`src/rtl/md4_round_sequencer.sv`:
```
// md4_round_sequencer
// Iterative MD4 compression core: one shared step datapath executes one
// MD4 step per clock across ROUNDS rounds (fixed order F, G, H), with an
// optional feed-forward add of the chaining input at the end.
// ROUNDS must be 1, 2 or 3; the step counter is sized for at most 48 steps.
module md4_round_sequencer #(
  parameter int ROUNDS       = 3,
  parameter bit FEED_FORWARD = 1'b1
) (
  input  logic         clk,
  input  logic         rst,
  input  logic         start,
  output logic         ready,
  output logic         busy,
  output logic         done,
  input  logic [31:0]  a_in,
  input  logic [31:0]  b_in,
  input  logic [31:0]  c_in,
  input  logic [31:0]  d_in,
  input  logic [511:0] x,
  output logic [31:0]  out_a,
  output logic [31:0]  out_b,
  output logic [31:0]  out_c,
  output logic [31:0]  out_d,
  output logic [5:0]   step
);

  localparam logic [1:0] ST_IDLE = 2'd0;
  localparam logic [1:0] ST_RUN  = 2'd1;
  localparam logic [1:0] ST_FIN  = 2'd2;

  localparam logic [5:0] LAST_STEP = 6'(16 * ROUNDS - 1);

  localparam logic [31:0] K_ROUND0 = 32'h0000_0000;
  localparam logic [31:0] K_ROUND1 = 32'h5A82_7999;
  localparam logic [31:0] K_ROUND2 = 32'h6ED9_EBA1;

  logic [1:0]   state_q;
  logic [5:0]   step_q;
  logic         done_q;

  logic [31:0]  reg_a;
  logic [31:0]  reg_b;
  logic [31:0]  reg_c;
  logic [31:0]  reg_d;

  logic [31:0]  iv_a;
  logic [31:0]  iv_b;
  logic [31:0]  iv_c;
  logic [31:0]  iv_d;

  logic [511:0] x_q;

  logic [1:0]   round_idx;
  logic [3:0]   j_idx;
  logic [31:0]  f_val;
  logic [31:0]  k_const;
  logic [3:0]   k_idx;
  logic [4:0]   s_amt;
  logic [31:0]  x_word;
  logic [31:0]  step_sum;
  logic [31:0]  step_new;

  logic         accept;
  logic         last_step;
  logic         finish_raw;
  logic         finish_ff;

  function automatic logic [31:0] rotl32(input logic [31:0] v, input logic [4:0] s);
    return (v << s) | (v >> (6'd32 - {1'b0, s}));
  endfunction

  assign round_idx  = step_q[5:4];
  assign j_idx      = step_q[3:0];
  assign accept     = (state_q == ST_IDLE) && start;
  assign last_step  = (step_q == LAST_STEP);
  assign finish_raw = (state_q == ST_RUN) && last_step && !FEED_FORWARD;
  assign finish_ff  = (state_q == ST_FIN);

  // Round-dependent decode: boolean function, constant, message index and shift
  always_comb begin
    f_val   = '0;
    k_const = K_ROUND0;
    k_idx   = j_idx;
    s_amt   = 5'd3;
    case (round_idx)
      2'd0: begin
        f_val   = (reg_b & reg_c) | (~reg_b & reg_d);
        k_const = K_ROUND0;
        k_idx   = j_idx;
        case (j_idx[1:0])
          2'd0:    s_amt = 5'd3;
          2'd1:    s_amt = 5'd7;
          2'd2:    s_amt = 5'd11;
          default: s_amt = 5'd19;
        endcase
      end
      2'd1: begin
        f_val   = (reg_b & reg_c) | (reg_b & reg_d) | (reg_c & reg_d);
        k_const = K_ROUND1;
        k_idx   = {j_idx[1:0], j_idx[3:2]};
        case (j_idx[1:0])
          2'd0:    s_amt = 5'd3;
          2'd1:    s_amt = 5'd5;
          2'd2:    s_amt = 5'd9;
          default: s_amt = 5'd13;
        endcase
      end
      default: begin
        f_val   = reg_b ^ reg_c ^ reg_d;
        k_const = K_ROUND2;
        k_idx   = {j_idx[0], j_idx[1], j_idx[2], j_idx[3]};
        case (j_idx[1:0])
          2'd0:    s_amt = 5'd3;
          2'd1:    s_amt = 5'd9;
          2'd2:    s_amt = 5'd11;
          default: s_amt = 5'd15;
        endcase
      end
    endcase
  end

  // Shared step datapath: rotl(a + f + X[k] + K, s)
  always_comb begin
    x_word   = x_q[{k_idx, 5'd0} +: 32];
    step_sum = reg_a + f_val + x_word + k_const;
    step_new = rotl32(step_sum, s_amt);
  end

  // Control FSM: accept, step counting, completion pulse
  always_ff @(posedge clk) begin
    if (rst) begin
      state_q <= ST_IDLE;
      step_q  <= '0;
      done_q  <= 1'b0;
    end else begin
      done_q <= 1'b0;
      case (state_q)
        ST_IDLE: begin
          if (start) begin
            state_q <= ST_RUN;
            step_q  <= '0;
          end
        end
        ST_RUN: begin
          if (last_step) begin
            step_q <= '0;
            if (FEED_FORWARD) begin
              state_q <= ST_FIN;
            end else begin
              state_q <= ST_IDLE;
              done_q  <= 1'b1;
            end
          end else begin
            step_q <= step_q + 6'd1;
          end
        end
        ST_FIN: begin
          state_q <= ST_IDLE;
          done_q  <= 1'b1;
        end
        default: begin
          state_q <= ST_IDLE;
          step_q  <= '0;
        end
      endcase
    end
  end

  // Working registers and latched block inputs; rotate (A,B,C,D) <- (D,new,B,C) each step
  always_ff @(posedge clk) begin
    if (accept) begin
      reg_a <= a_in;
      reg_b <= b_in;
      reg_c <= c_in;
      reg_d <= d_in;
      iv_a  <= a_in;
      iv_b  <= b_in;
      iv_c  <= c_in;
      iv_d  <= d_in;
      x_q   <= x;
    end else if (state_q == ST_RUN) begin
      reg_a <= reg_d;
      reg_b <= step_new;
      reg_c <= reg_b;
      reg_d <= reg_c;
    end
  end

  // Result registers load only at completion and hold until the next one
  always_ff @(posedge clk) begin
    if (rst) begin
      out_a <= '0;
      out_b <= '0;
      out_c <= '0;
      out_d <= '0;
    end else if (finish_ff) begin
      out_a <= reg_a + iv_a;
      out_b <= reg_b + iv_b;
      out_c <= reg_c + iv_c;
      out_d <= reg_d + iv_d;
    end else if (finish_raw) begin
      out_a <= reg_d;
      out_b <= step_new;
      out_c <= reg_b;
      out_d <= reg_c;
    end
  end

  assign busy  = (state_q != ST_IDLE);
  assign ready = ~busy;
  assign done  = done_q;
  assign step  = (state_q == ST_RUN) ? step_q : 6'd0;

endmodule
```
`config.mk`:
```
export PLATFORM = ihp-sg13g2
export DESIGN_NAME = md4_round_sequencer
export DESIGN_NICKNAME = d
export VERILOG_FILES = /design/src/rtl/md4_round_sequencer.sv
export SDC_FILE = /design/constraint.sdc
export NUM_CORES = 2
export LEC_CHECK = 0
export ABC_AREA = 1
export BUFFER_PORTS_ARGS = -buffer_cell sg13g2_buf_2
export CAP_MARGIN = 30
export CORE_ASPECT_RATIO = 0.9
export CORE_MARGIN = 20
export CORE_UTILIZATION = 45
export DETAILED_ROUTE_END_ITERATION = 12
export PLACE_DENSITY = 0.66
export SLEW_MARGIN = 40
export SYNTH_ARGS = -nofsm -noshare
export SYNTH_HDL_FRONTEND = slang
export SYNTH_SLANG_ARGS = --single-unit
```
`constraint.sdc`:
```
create_clock -name clk -period 8.9 [get_ports clk]
set_clock_uncertainty 0.2 [all_clocks]
set_input_delay 0 -clock clk [delete_from_list [all_inputs] [get_ports clk]]
set_output_delay 0 -clock clk [all_outputs]
set_load 0.005 [all_outputs]
```
Word-level counts from Yosys, hierarchy flattened
Index checks and enable logic that the tools add are counted.
W data, S select, Z words.

storage, ports and cells
  logic and storage cells = 84
  flip-flop bits (word level) = 905
  output and inout bits = 137

cells by class
  shifts and indexed selects = 3
  multiplexer cells = 27
  bitwise logic cells = 13
  equal/unequal tests = 8
  add/subtract/negate cells = 9
  reduce and logical (&&, ||, !) cells = 8

operators with widths
  operator               count
  $shiftx A512 B10 Y32   1
  $mux W32               12
  $add A32 B32 Y32       7
  $and A32 B32 Y32       4
  $or A32 B32 Y32        4
  $pmux W32 S2           1
  $xor A32 B32 Y32       2
  $pmux W31 S2           1
  $not A32 Y32           1
  $shl A32 B5 Y32        1
  $shr A32 B6 Y32        1
  $pmux W4 S3            2
  $mux W6                3
  $pmux W6 S3            1
  $pmux W5 S3            1
  $pmux W5 S2            1
  $pmux W4 S2            1
  $add A6 B1 Y6 const B  1
  $eq A2 B1 Y1 const B   3
  $eq A6 B6 Y1 const B   1
  $logic_not A2 Y1       3
  $sub A6 B5 Y6 const A  1
  $eq A2 B2 Y1 const B   2
  $mux W2                2
  7 further kinds        11

Longest topological paths before layout
  word-level depth = 11
  depth in mapped cells = 55

Worst setup path before layout
No wires, ideal clock.

  kind = register to register
  from = register step_q[5]
  to = register reg_b[15]
  data arrival time = 3.425 ns
  cell stages (with the launch flop) = 46
  library setup time = 0.121 ns
  slack = 5.154 ns
  buffers on the path = 13
  path through = dfrbpq_1 > buf_8 > nor2_2 > buf_8 > a21oi_2 > nand2_2 > buf_8 > buf_8 > buf_16 > buf_16 > buf_16 > buf_8 > buf_8 > buf_8 > buf_8 > buf_8 > buf_8 > o21ai_1 > [... 10 more ...] > nand2_2 > nand2_1 > nand2_2 > nand2_2 > nand2_2 > nand3_1 > nand2_2 > nand2_2 > nand2_2 > nand2_2 > nand2_1 > xnor2_1 > nand2_2 > nand3_1 > nand3_1 > nand3_1 > nand2_1 > a21oi_2

on the way
  cells in the longest elaborated chain, start to end = 9
  elaborated cells on any way between the ends = 16

RTL lines
  what                                                             RTL line  RTL
  start: declaration                                               39        logic [5:0] step_q;
  start signal: assignment                                         155       step_q <= step_q + 6'd1;
  $eq A2 B1 Y1 / $logic_not A2 Y1 (equally long branches)          86        case (round_idx)
  $pmux W4 S2 / $pmux W32 S2 (equally long branches)               86
  $shiftx A512 B10 Y32 / $add A32 B32 Y32 (equally long branches)  125, 126
  $add A32 B32 Y32 (2 in a row)                                    126       step_sum = reg_a + f_val + x_word + k_const;
  $shr A32 B6 Y32 / $shl A32 B5 Y32 (equally long branches)        70        return (v << s) | (v >> (6'd32 - {1'b0, s}));
  $or A32 B32 Y32 *                                                70
  $mux W32 *                                                       182       end else if (state_q == ST_RUN) begin
  $mux W32 *                                                       172       if (accept) begin
  end signal: assignment                                           174       reg_b <= b_in;
  end signal: assignment                                           184       reg_b <= step_new;
  end: declaration                                                 43        logic [31:0] reg_b;

Every way passes the cells marked *; elsewhere a longest branch is shown, timed or not. The select of a mux whose other input is x is not followed.
A chain may end at the register's enable or synchronous reset.

Worst setup path after layout
  from = register step_q[5]
  to = register reg_b[29]

Same word-level chain as after synthesis.

==> run metrics <==
Biggest register x_q; clock buffer depth 4; min-delay src b_in[6]; CTS tree built; sequential fraction of the synthesis area 47.3%; simple logic cell fraction of the synthesized area 16.7%; RSZ-0062 raised after global routing no; Die Wd 521 um; Core Util, Final 65.8%; std cell rows 113; CP Data Arrival Time 6120 ps; Power Density 119 nW/um^2; count leader, synth a21oi_1; VDD IR max 0.00860 V; Cell variety after synth 35; largest family of logic cells by synthesized area compound AO/OA/AOI/OAI gates; Synth top area share 47.3%; post-CTS sizing 0; final worst path period need 6030 ps; Slew Limit Fails 0; All-Layer GR Usage 15.7%; # setup viols final 0; setup TNS 0 ps; Compound-Gate Fraction of Synth Area 17.9%; Filler Cells Inserted 9,479; Worst-Skew Late Latency 420 ps; full die area 247,000 um^2; top cells by count, synth 984 x a21oi_1, 905 x dfrbpq_1, 829 x nand2_1, 639 x inv_1, 636 x o21ai_1; R2R Setup Slk 2870 ps; Tapcell Cnt 0; count of input and output buffers 779; post-DR wirelength/cell 32.7 um; worst reg2reg path depth 44; final hold vios 0; WP data required 8980 ps; Post-Syn Area per Cell 14.9 um^2; DRC 0; core box area 205,000 um^2; synth top area cells dfrbpq_1 47%, a21oi_1 9.5%, nand2_1 6.4%; footprint of the multi-input gates 40,900 um^2; Fmax achieved 0.166 GHz; cell taking the most area after synthesis dfrbpq_1; Worst path max stage delay 250 ps; DRT Pass-1 Iters 5; most used cell, CP buf_1; min-delay worst type in2reg; max reg flops 512; final WL 310,000 um; Critical-path top delay cell buf_1; normalized max-slew margin 73.7%; hold endpoint reg_b[6]$_DFFE_PP_; max-fanout violation count 1; hold path cells 4; postcts setup bufs 0; max-cap viol count 0; routability cong. 0.574; period utilization 67.8%; Storage cell area 44,300 um^2; startpoint types flip-flop; worst-path fanout max 8; nets@finish 10.1k; I/O pin cnt 780; Mapped Cells 6,296; largest net degree at the start of global routing 17; Yosys warning count 1; global route overflow 0; outcome complete, but fails checks; effective utilization at floorplan 45.7%; Main synth FF type dfrbpq_1; initial drt markers 4,501; H-tree depth 5; XOR/XNOR Fraction of Synth Area 3.73%; via count 56.7k; Setup crit end kind flip-flop; violated checks max-fanout violations; clock root cell buf_16; area delta synth->final 44.0%; post-synthesis mux area share 5.28%; flops & latches, synth 905; Mapped Area 93,800 um^2; share of layout cells above drive strength 1 11.5%; first-pass GRT wire length 442,000 um; CP Class reg2reg; Critical R2R Launch step_q[5]$_SDFFE_PP0P_; initial antenna violation count 1; Clock Sinks 905; DR vias/cell 5.99; DIE HEIGHT 473 um; cts hold-fix bufs 1,283; clock-pin transition on the worst setup and hold timing paths 30 ps; slew at the pin with the worst max-slew slack 660 ps; HPWL after detailed placement 208,000 um; TritonCTS buffer count 163; Reg2Reg Capture Point reg_b[29]$_DFFE_PP_; number of routed nets with antenna violations 0; via count of the first global-routing pass 55.2k; leakage 5640 nW
[worst max-delay path, delay by kind of cell (launching register included)]
family	cells	cell delay, ps
AO/OA/AOI/OAI	5	460
XOR/XNOR	1	90
AND/OR/NAND/NOR	24	2230
buffers and inverters	14	2670
flip-flops	1	230
[where the power goes]
group	switching, mW	internal, mW
sequential	0.336	6.14
clock	1.45	2.91
combinational	3.21	2.09
total	4.99	11.1
[cell families after synthesis]
| kind of cell | after synthesis |
|---|---|
| AO/OA/AOI/OAI | 1802 |
| XOR/XNOR | 241 |
| buffers and inverters | 1126 |
| flip-flops | 905 |
| multiplexers | 273 |
| other | 1 |
| AND/OR/NAND/NOR | 1948 |
[through the flow]
step                setup slack (ps)  hold WS, ps  instances  cell area, um^2  total power, mW
finish                          2870         89.1       9469           135000             16.1
global route                    2510         25.0       9469           135000             16.8
CTS                             3150         6.69       9468           135000             15.9
detailed placement              3200        -20.2       8006           106000             11.2
global placement                3380        -24.2       8006           106000             11.2
floorplan                       5150         -101       7200           100000             9.91
[worst max-delay path by stage]
stage,start,cells past startpoint,slack [ps],to
floorplan,step_q[5]$_SDFFE_PP0P_,45,5150,reg_b[15]$_DFFE_PP_
global placement,step_q[5]$_SDFFE_PP0P_,43,3380,reg_b[29]$_DFFE_PP_
detailed placement,step_q[5]$_SDFFE_PP0P_,44,3200,reg_b[29]$_DFFE_PP_
CTS,step_q[5]$_SDFFE_PP0P_,44,3150,reg_b[29]$_DFFE_PP_
global route,step_q[5]$_SDFFE_PP0P_,42,2510,reg_b[10]$_DFFE_PP_
finish,step_q[5]$_SDFFE_PP0P_,44,2870,reg_b[29]$_DFFE_PP_
[cell usage in the layout (no fill, tap or decap), drive strengths merged, types with 5 or more instances in the layout]
master,netlist,final
buf,470,1454
dlygate4sd3,0,1283
a21oi,1007,1007
dfrbpq,905,905
tiehi,1,905
nand2,892,892
inv,656,657
o21ai,636,636
nor2,467,467
nand3,330,330
mux2,273,273
xnor2,188,188
a22oi,146,146
nand2b,132,132
xor2,53,53
and2,48,48
nor2b,42,42
nand3b,23,23
a21o,12,12
nand4,9,9
nor3,5,5
[layer usage]
layer   up-vias  GRT usage, %  wire length [um]
Metal1    26900             -                 -
Metal2    26500          39.1            153000
Metal3     3203          21.9            120000
Metal4       64          3.78             35700
Metal5        -        0.0817               649
[final cells by class]
type / instances / area share (%)
flip-flops and latches: 905 / 32.8
multi-input cells: 4264 / 30.3
repair buffers: 2559 / 23.4
clock buffers: 178 / 5.97
tie cells: 905 / 4.86
inverters: 656 / 2.69
clock inverters: 1 / 0.00403
diodes: 1 / 0.00403
No activity file was read; power rests on OpenSTA's default activity.
